==> config.mk <==
export PLATFORM = asap7
export DESIGN_NAME = cmd_pro_gen
export DESIGN_NICKNAME = d
export VERILOG_FILES = /design/src/rtl/cmd_pro_gen.sv
export SDC_FILE = /design/constraint.sdc
export NUM_CORES = 1
export LEC_CHECK = 0
export BUFFER_PORTS_ARGS = -buffer_cell BUFx2_ASAP7_75t_R
export CAP_MARGIN = 20
export CORE_MARGIN = 1.5
export CORE_UTILIZATION = 57
export CORNER = BC
export CTS_CLUSTER_DIAMETER = 25
export DETAILED_ROUTE_END_ITERATION = 10
export PLACE_DENSITY = 0.74
export REMOVE_ABC_BUFFERS = 1
export SLEW_MARGIN = 10
export SYNTH_ARGS = -nofsm -noshare
export SYNTH_HDL_FRONTEND = slang
export SYNTH_SLANG_ARGS = --single-unit
==> constraint.sdc <==
# times in ps, capacitances in fF
create_clock -name clk -period 380 [get_ports clk]
set_input_delay 57 -clock clk [delete_from_list [all_inputs] [get_ports clk]]
set_output_delay 57 -clock clk [all_outputs]
set_load 5 [all_outputs]
==> src/rtl/cmd_pro_gen.sv <==
// cmd_pro_gen: three-word command processor (opcode, A, B) feeding a WIDTH-bit ALU,
// with inter-word timeout and error pulse. Define CMD_PRO_STATUS_EN for a trailing {carry, zero} word.
module cmd_pro_gen #(
  parameter int WIDTH   = 8,
  parameter int TIMEOUT = 1000
) (
  input  logic             clk,
  input  logic             res,
  input  logic [WIDTH-1:0] din_pro,
  input  logic             en_din_pro,
  input  logic             tx_busy,
  output logic [WIDTH-1:0] dout_pro,
  output logic             en_dout_pro,
  output logic             err,
  output logic             idle
);

  localparam int SHW = $clog2(WIDTH);
  localparam int CW  = (TIMEOUT < 2) ? 1 : $clog2(TIMEOUT + 1);
  localparam logic [CW-1:0] CNT_LAST = CW'((TIMEOUT > 0) ? TIMEOUT - 1 : 0);

  typedef enum logic [2:0] {
    IDLE,
    GET_A,
    GET_B,
    CALC,
    SEND
`ifdef CMD_PRO_STATUS_EN
    , SEND_ST
`endif
  } state_e;

  state_e           state_q, state_d;
  logic [7:0]       op_q, op_d;
  logic [WIDTH-1:0] a_q, a_d;
  logic [WIDTH-1:0] b_q, b_d;
  logic [CW-1:0]    cnt_q, cnt_d;
  logic [WIDTH-1:0] dout_q, dout_d;
  logic             en_q, en_d;
  logic             err_q, err_d;
  logic [WIDTH-1:0] alu_res;
  logic             op_legal;
`ifdef CMD_PRO_STATUS_EN
  logic             alu_carry;
  logic             carry_q, carry_d;
  logic             zero_q, zero_d;
`endif

  assign dout_pro    = dout_q;
  assign en_dout_pro = en_q;
  assign err         = err_q;
  assign idle        = (state_q == IDLE);
  assign op_legal    = (din_pro[7:0] >= 8'h0A) && (din_pro[7:0] <= 8'h0F);

  always_comb begin
    alu_res = '0;
`ifdef CMD_PRO_STATUS_EN
    alu_carry = 1'b0;
`endif
    case (op_q)
      8'h0A: begin
`ifdef CMD_PRO_STATUS_EN
        {alu_carry, alu_res} = {1'b0, a_q} + {1'b0, b_q};
`else
        alu_res = a_q + b_q;
`endif
      end
      8'h0B: begin
        alu_res = a_q - b_q;
`ifdef CMD_PRO_STATUS_EN
        alu_carry = (a_q < b_q);
`endif
      end
      8'h0C:   alu_res = a_q & b_q;
      8'h0D:   alu_res = a_q | b_q;
      8'h0E:   alu_res = a_q ^ b_q;
      8'h0F:   alu_res = a_q << b_q[SHW-1:0];
      default: alu_res = '0;
    endcase
  end

  always_comb begin
    state_d = state_q;
    op_d    = op_q;
    a_d     = a_q;
    b_d     = b_q;
    cnt_d   = cnt_q;
    dout_d  = dout_q;
    en_d    = 1'b0;
    err_d   = 1'b0;
`ifdef CMD_PRO_STATUS_EN
    carry_d = carry_q;
    zero_d  = zero_q;
`endif
    case (state_q)
      IDLE: begin
        cnt_d = '0;
        if (en_din_pro) begin
          if (op_legal) begin
            op_d    = din_pro[7:0];
            state_d = GET_A;
          end else begin
            err_d = 1'b1;
          end
        end
      end
      GET_A, GET_B: begin
        if (en_din_pro) begin
          cnt_d = '0;
          if (state_q == GET_A) begin
            a_d     = din_pro;
            state_d = GET_B;
          end else begin
            b_d     = din_pro;
            state_d = CALC;
          end
        end else if (TIMEOUT != 0) begin
          // A word on the edge the counter would reach TIMEOUT wins over the timeout.
          if (cnt_q == CNT_LAST) begin
            err_d   = 1'b1;
            cnt_d   = '0;
            state_d = IDLE;
          end else begin
            cnt_d = cnt_q + CW'(1);
          end
        end
      end
      CALC: begin
        dout_d  = alu_res;
`ifdef CMD_PRO_STATUS_EN
        carry_d = alu_carry;
        zero_d  = (alu_res == '0);
`endif
        state_d = SEND;
      end
      SEND: begin
        if (!tx_busy) begin
          en_d = 1'b1;
`ifdef CMD_PRO_STATUS_EN
          state_d = SEND_ST;
`else
          state_d = IDLE;
`endif
        end
      end
`ifdef CMD_PRO_STATUS_EN
      SEND_ST: begin
        if (!tx_busy) begin
          dout_d      = '0;
          dout_d[1:0] = {carry_q, zero_q};
          en_d        = 1'b1;
          state_d     = IDLE;
        end
      end
`endif
      default: state_d = IDLE;
    endcase
  end

  always_ff @(posedge clk or negedge res) begin
    if (!res) begin
      state_q <= IDLE;
      op_q    <= '0;
      a_q     <= '0;
      b_q     <= '0;
      cnt_q   <= '0;
      dout_q  <= '0;
      en_q    <= 1'b0;
      err_q   <= 1'b0;
`ifdef CMD_PRO_STATUS_EN
      carry_q <= 1'b0;
      zero_q  <= 1'b0;
`endif
    end else begin
      state_q <= state_d;
      op_q    <= op_d;
      a_q     <= a_d;
      b_q     <= b_d;
      cnt_q   <= cnt_d;
      dout_q  <= dout_d;
      en_q    <= en_d;
      err_q   <= err_d;
`ifdef CMD_PRO_STATUS_EN
      carry_q <= carry_d;
      zero_q  <= zero_d;
`endif
    end
  end

endmodule

==> metrics.csv, run 1 <==
metric,value,unit
status,finished clean,
antennaDiodeCount,0,
ios,23,
slew_headroom,0.507,
drc,0,
r2r-start,op_q[4]$_DFFE_PN0P_,
drt-initial-drc-count,95,
start_util,0.579,
routed.top_layer,M5,
cts_setup_buffers,0,
synth_ff_type,DFFASRHQNx1,
vias,3804,
wl_per_cell,1.88,um
dr.pass1.iters,3,
track_usage,0.0747,
maxCapViolCount,0,
finalCritPeriodShare,0.865,
startpoint,op_q[4]$_DFFE_PN0P_,
synth_compound_area_frac,0.282,
setup_viol,0,
min_period,329,ps
drive_gt1_frac,0.258,
synth.area.top_cells,"DFFASRHQNx1, AO21x1, NOR2x1, OA21x2, INVx1",
cts_tree,built,
hp-start,tx_busy,
cp-start-kind,flip-flop,
peakVddDrop,0.00732,V
tightest_slew,158,ps
leakage,28.6,nW
area_growth,7.78,%
yosysTopAreaCellShare,0.341,
crit_type,flip-flop to flip-flop,
synth_common_cells,"DFFASRHQNx1, INVx1, AO21x1",
cts.clk_slew.worst_paths,35,ps
synth_top_area_cell,DFFASRHQNx1,
route.m4.wl,92,um
overflow,0,
hold_viol,0,
die_h,12.6,um
setup_tns,0,ps
worstPathRequired,409,ps
rsz0062_at_grt,false,
cts_hold_buf,0,
viasPerCell,7.27,
die_x,12.6,um
antenna_left,0,
clock_path_buffers,2,
critPathMaxFanout,18,
h-tree-depth,2,
pre_cts_slack,60.2,ps
ys_ff_latch,47,
avgSynthCellArea,0.129,um^2
pwr-share-comb,0.630,
syn_inst,404,
drt-m2-wl,340,um
finalWirelength,982,um
p_int,0.000716,W
slew_violations,0,
p_per_area,23400,mW/mm^2
finalWeightedCongestion,0.584,
worstPathArrival,358,ps
nets,465,
root_buffer,BUFx2,
pwr-share-clk,0.074,
ys_warn_count,1,
clock_latency,44,ps
synth_fa_ha_area_frac,0.00390,
m3WireLength,527,um
synth_xor_area_frac,0.0404,
cts_sinks,47,
yosys.area_share.simple,0.244,
cts_resized,0,
die_area,158,um^2
finClkSkew,6.03,ps
netSwitchingFraction,0.458,
async_flop_share,1.00,
cp-end-kind,flip-flop,
seqPwrFrac,0.296,
p_sw,0.000605,W
yosysSeqAreaShare,0.341,
hpwl,757,um
grt_pass1_wl,1.62,mm
rows,35,
synth_comb_area_leader,compound AO/OA/AOI/OAI gates,
syn_area,52.3,um^2
synth_cell_types,44,
max_freq,3040,MHz
numCtsBuffers,5,
grt_max_degree,48,
hold_path.class,input pin to flip-flop,
hold_ws,23.7,ps
core_area,90.3,um^2
grt_pass1_vias,3527,
fin_ws,51.1,ps
portBuffers,22,
path summary, 6_finish.rpt:
kind / endpoint / slack (ps) / cells after the start
worst max register to register: dout_pro[4]$_DFFE_PN0P_ / 51 / 11
min in group asynchronous: dout_pro[7]$_DFFE_PN0P_ / 37 / 1
max in group asynchronous: cnt_q[5]$_DFFE_PN0P_ / 309 / 1
worst min-delay path: state_q[2]$_DFFE_PN0P_ / 24 / 2
worst max-delay path: dout_pro[4]$_DFFE_PN0P_ / 51 / 11
worst min register to register: dout_pro[0]$_DFFE_PN0P_ / 40 / 1
kinds of logic (layout without fill, tap and decap cells):
| group | count (synthesis) | after routing |
|---|---|---|
| buffers and inverters | 77 | 80 |
| and+or+nand+nor | 133 | 133 |
| xor gates and xnor gates | 13 | 13 |
| adders and majority gates | 1 | 1 |
| DFF | 47 | 47 |
| AOI/OAI and AO/OA | 132 | 132 |
| other | 1 | 47 |
worst max-delay path: stages (launching register included):
cell and delay [ps]:
DFFASRHQNx1 50, AND4x2 37, AND5x2 54, NOR2x1 15
XNOR2x2 25, FAx1 22, INVx1 16, AOI22x1 9
OA33x2 32, XNOR2x2 22, AO21x1 13, OA21x2 16
state kept, by name, indices dropped and copies added (netlist names):
signal       count
err              1
cnt_q           10
op_q             8
a_q              8
dout_pro         8
b_q              8
state_q          3
en_dout_pro      1
power groups by stage:
| stage | clock network [W] | logic [W] | registers (W) |
|---|---|---|---|
| 2_1_floorplan | 0 | 0.000711 | 0.000404 |
| 3_3_place_gp | 0 | 0.000821 | 0.000393 |
| 3_5_place_dp | 0 | 0.000830 | 0.000396 |
| 4_1_cts | 0.000100 | 0.000832 | 0.000390 |
| 5_1_grt | 0.000105 | 0.000868 | 0.000398 |
| 6_report | 0.0000980 | 0.000832 | 0.000391 |
final cells by class:
class | instances | area, um^2
clock inverter | 2 | 0.175
timing repair buffer | 25 | 1.87
clock buffer | 6 | 0.539
inverter | 47 | 2.06
fill | 508 | 33.9
multi-input combinational | 279 | 29.8
tap | 70 | 2.04
sequential | 47 | 17.8
tie | 47 | 2.06
stage by stage:
stage | cells | utilization | area [um^2] | power, W
detailed placement | 515 | 0.616 | 55.7 | 0.00123
floorplan | 420 | - | 51.8 | 0.00111
global placement | 515 | 0.616 | 55.7 | 0.00121
global route | 523 | 0.624 | 56.4 | 0.00137
finish | 523 | 0.624 | 56.4 | 0.00132
CTS | 523 | 0.624 | 56.4 | 0.00132
layer usage:
layer  global-route usage  vias up
M7                      0        -
M6                      0        0
M5                 0.0164        0
M4                 0.0199       22
M3                  0.168      233
M2                  0.155     2089
M1                      -     1460
layout by cell type (no fill, tap or decap), types with 2 or more instances in the layout:
master	count
AND3x1	12
INVx1	47
TIEHIx1	47
OAI21x1	12
OA21x2	25
AND4x2	6
AND2x2	12
OAI22x1	3
NAND2x1	19
AOI221x1	2
BUFx3	3
XNOR2x1	2
OA211x2	13
AO221x1	3
AND4x1	8
OR3x2	4
XNOR2x2	10
DFFASRHQNx1	47
AOI21x1	5
BUFx2	27
AO22x1	3
AO21x1	45
NOR2x1	37
AO32x1	7
OA22x2	5
OR4x1	6
AOI211x1	4
OR2x2	2
OR3x1	17
OR5x1	3
NOR3x1	4
Note: power is estimated with default switching activity, not from simulation.
==> inputs of run 2 (changes only) <==
--- a/config.mk
+++ b/config.mk
@@ -8,11 +8,11 @@
 export BUFFER_PORTS_ARGS = -buffer_cell BUFx2_ASAP7_75t_R
 export CAP_MARGIN = 20
 export CORE_MARGIN = 1.5
-export CORE_UTILIZATION = 57
+export CORE_UTILIZATION = 56
 export CORNER = BC
 export CTS_CLUSTER_DIAMETER = 25
 export DETAILED_ROUTE_END_ITERATION = 10
-export PLACE_DENSITY = 0.74
+export PLACE_DENSITY = 0.76
 export REMOVE_ABC_BUFFERS = 1
 export SLEW_MARGIN = 10
 export SYNTH_ARGS = -nofsm -noshare
==> constraint.sdc (replaced) <==
# times in ps, capacitances in fF
create_clock -name clk -period 290 [get_ports clk]
set_input_delay 43.5 -clock clk [delete_from_list [all_inputs] [get_ports clk]]
set_output_delay 43.5 -clock clk [all_outputs]
set_load 5 [all_outputs]
==> metrics.csv, run 2 (synthesized netlist as in run 1, its figures left out) <==
metric,value,unit,change
status,finished clean,,unchanged
hold_path.class,input pin to flip-flop,,unchanged
tightest_slew,155,ps,was 158 ps
m3WireLength,501,um,was 527 um
drive_gt1_frac,0.287,,was 0.258
track_usage,0.0732,,was 0.0747
rows,35,,unchanged
finalCritPeriodShare,0.980,,was 0.865
vias,3842,,was 3804
clock_path_buffers,2,,unchanged
worstPathArrival,314,ps,was 358 ps
h-tree-depth,2,,unchanged
route.m4.wl,85,um,was 92 um
cts.clk_slew.worst_paths,33,ps,was 35 ps
drc,0,,unchanged
max_freq,3520,MHz,was 3040 MHz
rsz0062_at_grt,false,,unchanged
finalWirelength,975,um,was 982 um
viasPerCell,7.10,,was 7.27
regMostFlops,cnt_q,,unchanged
r2r_end,dout_pro[4]$_DFFE_PN0P_,,unchanged
setup_viol,0,,unchanged
grt_pass1_wl,1.61,mm,was 1.62 mm
clock_latency,42,ps,was 44 ps
slew_headroom,0.516,,was 0.507
hold_viol,0,,unchanged
critPathMaxFanout,3,,was 18
layout_common_cells,"INVx1, DFFASRHQNx1, TIEHIx1",,unchanged
cts_resized,0,,unchanged
crit_type,flip-flop to flip-flop,,unchanged
core_area,90.8,um^2,was 90.3 um^2
worstPathRequired,320,ps,was 409 ps
p_per_area,30900,mW/mm^2,was 23400 mW/mm^2
cts_hold_buf,0,,unchanged
leakage,30.2,nW,was 28.6 nW
drt-m2-wl,363,um,was 340 um
worstRegToRegCells,11,,unchanged
fin_ws,5.91,ps,was 51.1 ps
grt_max_degree,48,,unchanged
cp-end-kind,flip-flop,,unchanged
wl_per_cell,1.80,um,was 1.88 um
cts_tree,built,,unchanged
numCtsBuffers,5,,unchanged
grt_pass1_vias,3561,,was 3527
worstSetupEndpoint,dout_pro[4]$_DFFE_PN0P_,,unchanged
finClkSkew,3.61,ps,was 6.03 ps
area_growth,10.9,%,was 7.78%
portBuffers,22,,unchanged
r2r-start,op_q[5]$_DFFE_PN0P_,,was op_q[4]$_DFFE_PN0P_
finalWeightedCongestion,0.593,,was 0.584
root_buffer,BUFx2,,unchanged
slew_violations,0,,unchanged
ios,23,,unchanged
largest_reg_flops,10,,unchanged
startpoint,op_q[5]$_DFFE_PN0P_,,was op_q[4]$_DFFE_PN0P_
dr.pass1.iters,4,,was 3
min_period,284,ps,was 329 ps
die_h,12.7,um,was 12.6 um
die_area,160,um^2,was 158 um^2
cts_sinks,47,,unchanged
cp-start-kind,flip-flop,,unchanged
start_util,0.576,,was 0.579
antenna_left,0,,unchanged
r2r_slack,6,ps,was 51 ps
peakVddDrop,0.00951,V,was 0.00732 V
overflow,0,,unchanged
die_x,12.7,um,was 12.6 um
antennaDiodeCount,0,,unchanged
hold_ws,12.6,ps,was 23.7 ps
hpwl,737,um,was 757 um
pre_cts_slack,10.5,ps,was 60.2 ps
nets,483,,was 465
maxCapViolCount,0,,unchanged
drt-initial-drc-count,108,,was 95
## run 2: changes by cell type in the layout (fill, tap and decap cells not counted), sizes merged
cell  delta
BUF     +19
INV      -1
## run 2: per-stage QoR
stage               cell area [um^2]  setup TNS [ps]  cells   util  power, W
floorplan                       51.8           -31.5    420      -   0.00146
finish                          58.0               0    541  0.639   0.00179
CTS                             57.7               0    538  0.636   0.00178
detailed placement              57.0               0    530  0.627   0.00164
global placement                57.0               0    530  0.627   0.00163
global route                    58.0               0    541  0.639   0.00186
## run 2: what timing repair did
action | 4_1_cts | 5_1_grt
setup buffers | 0 | 3
endpoints found under the hold margin | 0 | 0
endpoints found under the setup margin | 0 | 1
## run 2: final cells by class
cell class | instances | area [um^2]
clock buffer | 7 | 0.671
clock inverter | 1 | 0.0875
inverter | 47 | 2.06
tap | 70 | 2.04
tie | 47 | 2.06
fill | 509 | 32.8
multi-input combinational | 279 | 29.8
timing repair buffer | 43 | 3.44
sequential | 47 | 17.8
## run 2: worst min-delay path by stage
stage                                       start  slack (ps)                 endpoint  cells after the start
after floorplan                               res          27       a_q[0]$_DFFE_PN0P_                      0
after global placement        op_q[4]$_DFFE_PN0P_          39      op_q[4]$_DFFE_PN0P_                      1
after detailed placement  dout_pro[0]$_DFFE_PN0P_          40  dout_pro[0]$_DFFE_PN0P_                      1
after CTS                                 tx_busy          11   state_q[2]$_DFFE_PN0P_                      2
after global routing                      tx_busy           9   state_q[2]$_DFFE_PN0P_                      2
final                                     tx_busy          13   state_q[2]$_DFFE_PN0P_                      2
## run 2: power breakdown
group | switching, W | total [W] | internal [W]
clock | 0.0000831 | 0.000137 | 0.0000539
combinational | 0.000592 | 0.00117 | 0.000581
sequential | 0.000125 | 0.000480 | 0.000355
## run 2: layer usage
| layer | global-route usage | share of wire | up-vias |
|---|---|---|---|
| M2 | 0.164 | 0.37 | 2112 |
| M5 | 0.0171 | 0.025 | 0 |
| M7 | 0 | 0 | - |
| M3 | 0.158 | 0.51 | 211 |
| M4 | 0.0151 | 0.087 | 24 |
| M1 | - | - | 1495 |
| M6 | 0 | 0 | 0 |
## run 2: worst max-delay path, stage by stage (launching register included)
cell and delay [ps]:
DFFASRHQNx1 49, AND4x2 29, AND5x2 31, NOR2x1 9
XNOR2x2 26, FAx1 21, INVx1 15, AOI22x1 9
OA33x2 31, XNOR2x2 22, AO21x1 13, OA21x2 15
==> inputs of run 3 (changes only) <==
--- a/config.mk
+++ b/config.mk
@@ -7,12 +7,11 @@
 export LEC_CHECK = 0
 export BUFFER_PORTS_ARGS = -buffer_cell BUFx2_ASAP7_75t_R
 export CAP_MARGIN = 20
-export CORE_MARGIN = 1.5
-export CORE_UTILIZATION = 56
+export CORE_UTILIZATION = 57
 export CORNER = BC
 export CTS_CLUSTER_DIAMETER = 25
 export DETAILED_ROUTE_END_ITERATION = 10
-export PLACE_DENSITY = 0.76
+export PLACE_DENSITY = 0.74
 export REMOVE_ABC_BUFFERS = 1
 export SLEW_MARGIN = 10
 export SYNTH_ARGS = -nofsm -noshare
==> constraint.sdc (replaced) <==
# times in ps, capacitances in fF
create_clock -name clk -period 350 [get_ports clk]
set_input_delay 52.5 -clock clk [delete_from_list [all_inputs] [get_ports clk]]
set_output_delay 52.5 -clock clk [all_outputs]
set_load 5 [all_outputs]
==> metrics.csv, run 3 (synthesized netlist as in run 1, its figures left out) <==
metric,value,unit,change
status,finished clean,,unchanged
nets,466,,was 483
cts.clk_slew.worst_paths,32,ps,was 33 ps
clock_path_buffers,2,,unchanged
crit_top_cell,XNOR2x2,,unchanged
min_period,297,ps,was 284 ps
grt_pass1_vias,3510,,was 3561
drt-initial-drc-count,81,,was 108
pwr-share-clk,0.064,,was 0.077
maxCapViolCount,0,,unchanged
cp-start-kind,flip-flop,,unchanged
holdPathStages,2,,unchanged
die_h,11.6,um,was 12.7 um
finalWeightedCongestion,0.582,,was 0.593
rsz0062_at_grt,false,,unchanged
worstRegToRegCells,11,,unchanged
root_buffer,BUFx2,,unchanged
p_sw,0.000650,W,was 0.000800 W
ios,23,,unchanged
wl_per_cell,1.82,um,was 1.80 um
worstPathRequired,378,ps,was 320 ps
rows,35,,unchanged
path_depth,11,,unchanged
hold_path.class,input pin to flip-flop,,unchanged
h-tree-depth,2,,unchanged
worstPathArrival,326,ps,was 314 ps
slew_violations,0,,unchanged
numCtsBuffers,5,,unchanged
peakVddDrop,0.00634,V,was 0.00951 V
area_growth,7.58,%,was 10.9%
critPathMaxFanout,7,,was 3
leakage,28.6,nW,was 30.2 nW
portBuffers,22,,unchanged
setup_tns,0,ps,unchanged
slew_headroom,0.507,,was 0.516
track_usage,0.0880,,was 0.0732
p_per_area,25100,mW/mm^2,was 30900 mW/mm^2
critPathTopFamily,simple AND/OR/NAND/NOR gates,,unchanged
netSwitchingFraction,0.460,,was 0.447
cts_setup_buffers,0,,unchanged
crit_type,flip-flop to flip-flop,,unchanged
largest_reg_flops,10,,unchanged
die_area,134,um^2,was 160 um^2
place_area,55.8,um^2,was 57.0 um^2
start_util,0.582,,was 0.576
cts_sinks,47,,unchanged
finalWirelength,951,um,was 975 um
viasPerCell,7.18,,was 7.10
seqPwrFrac,0.300,,was 0.268
antenna_left,0,,unchanged
finalCritPeriodShare,0.849,,was 0.980
drc,0,,unchanged
hold_viol,0,,unchanged
tightest_slew,158,ps,was 155 ps
layout_common_cells,"INVx1, DFFASRHQNx1, TIEHIx1",,unchanged
cp-end-kind,flip-flop,,unchanged
cts_hold_buf,0,,unchanged
finClkSkew,3.76,ps,was 3.61 ps
antennaDiodeCount,0,,unchanged
drive_gt1_frac,0.258,,was 0.287
critPathSlowestCell,DFFASRHQNx1,,unchanged
setup_viol,0,,unchanged
die_x,11.6,um,was 12.7 um
cts_tree,built,,unchanged
grt_max_degree,48,,unchanged
dr.pass1.iters,4,,unchanged
final_area,56.3,um^2,was 58.0 um^2
slowest_delay,50,ps,was 49 ps
p_int,0.000764,W,was 0.000990 W
hpwl,721,um,was 737 um
max_freq,3370,MHz,was 3520 MHz
vias,3756,,was 3842
regMostFlops,cnt_q,,unchanged
crit_chain,"AND4x2, AND5x2, NOR2x1, XNOR2x2, FAx1, INVx1, AOI22x1, OA33x2, XNOR2x2, AO21x1, OA21x2",,unchanged
cts_resized,0,,unchanged
clock_latency,41,ps,was 42 ps
core_area,89.8,um^2,was 90.8 um^2
path_buf_inv,1,,unchanged
grt_pass1_wl,1.59,mm,was 1.61 mm
overflow,0,,unchanged
filler_cell_count,503,,was 509
pwr-share-comb,0.636,,was 0.655
## run 3: cell types whose count changed in the layout (fill, tap and decap cells not counted), sizes merged
cell	delta
BUF	-19
INV	+1
## run 3: stage by stage
stage	util	setup slack (ps)	power [W]	hold WS, ps	cells
6_report	0.627	52.9	0.00141	22.0	523
5_1_grt	0.627	48.1	0.00147	18.7	523
4_1_cts	0.627	55.8	0.00141	20.4	523
3_5_place_dp	0.621	61.6	0.00133	39.9	516
3_3_place_gp	0.621	63.9	0.00132	39.5	516
2_1_floorplan	-	43.4	0.00121	35.6	420
## run 3: cell type report
type	count	area, um^2	area share
Multi-Input combinational cell	279	29.8	0.530
Sequential cell	47	17.8	0.317
Inverter	47	2.06	0.0365
Tie cell	47	2.06	0.0365
Tap cell	70	2.04	0.0363
Timing Repair Buffer	26	1.95	0.0347
Clock buffer	5	0.365	0.00648
Clock inverter	2	0.160	0.00285
## run 3: power groups by stage
stage | combinational [W] | sequential [W] | clock, W
2_1_floorplan | 0.000772 | 0.000439 | 0
3_3_place_gp | 0.000887 | 0.000429 | 0
3_5_place_dp | 0.000894 | 0.000431 | 0
4_1_cts | 0.000897 | 0.000425 | 0.0000930
5_1_grt | 0.000938 | 0.000433 | 0.0000971
6_report | 0.000900 | 0.000425 | 0.0000899
## run 3: worst register-to-register path, stage by stage (launching register included)
cell and delay [ps]:
DFFASRHQNx1 50, AND4x2 37, AND5x2 34, NOR2x1 9, XNOR2x2 25, FAx1 22, INVx1 16, AOI22x1 9
OA33x2 32, XNOR2x2 23, AO21x1 13, OA21x2 16
## run 3: routing by layer
layer / GRT usage / wire [um] / vias up
M1: - / - / 1461
M2: 0.189 / 346 / 2102
M3: 0.198 / 515 / 174
M4: 0.0166 / 67 / 19
M5: 0.0209 / 21 / 0
M6: 0 / 0 / 0
M7: 0 / 0 / -
## run 3: final timing paths
check,from,endpoint,slack (ps)
min in group asynchronous,res,cnt_q[9]$_DFFE_PN0P_,29
max in group asynchronous,res,a_q[6]$_DFFE_PN0P_,282
hold reg to reg,op_q[5]$_DFFE_PN0P_,op_q[5]$_DFFE_PN0P_,40
hold / removal,tx_busy,state_q[2]$_DFFE_PN0P_,22
setup / recovery,op_q[4]$_DFFE_PN0P_,dout_pro[4]$_DFFE_PN0P_,53
setup reg to reg,op_q[4]$_DFFE_PN0P_,dout_pro[4]$_DFFE_PN0P_,53
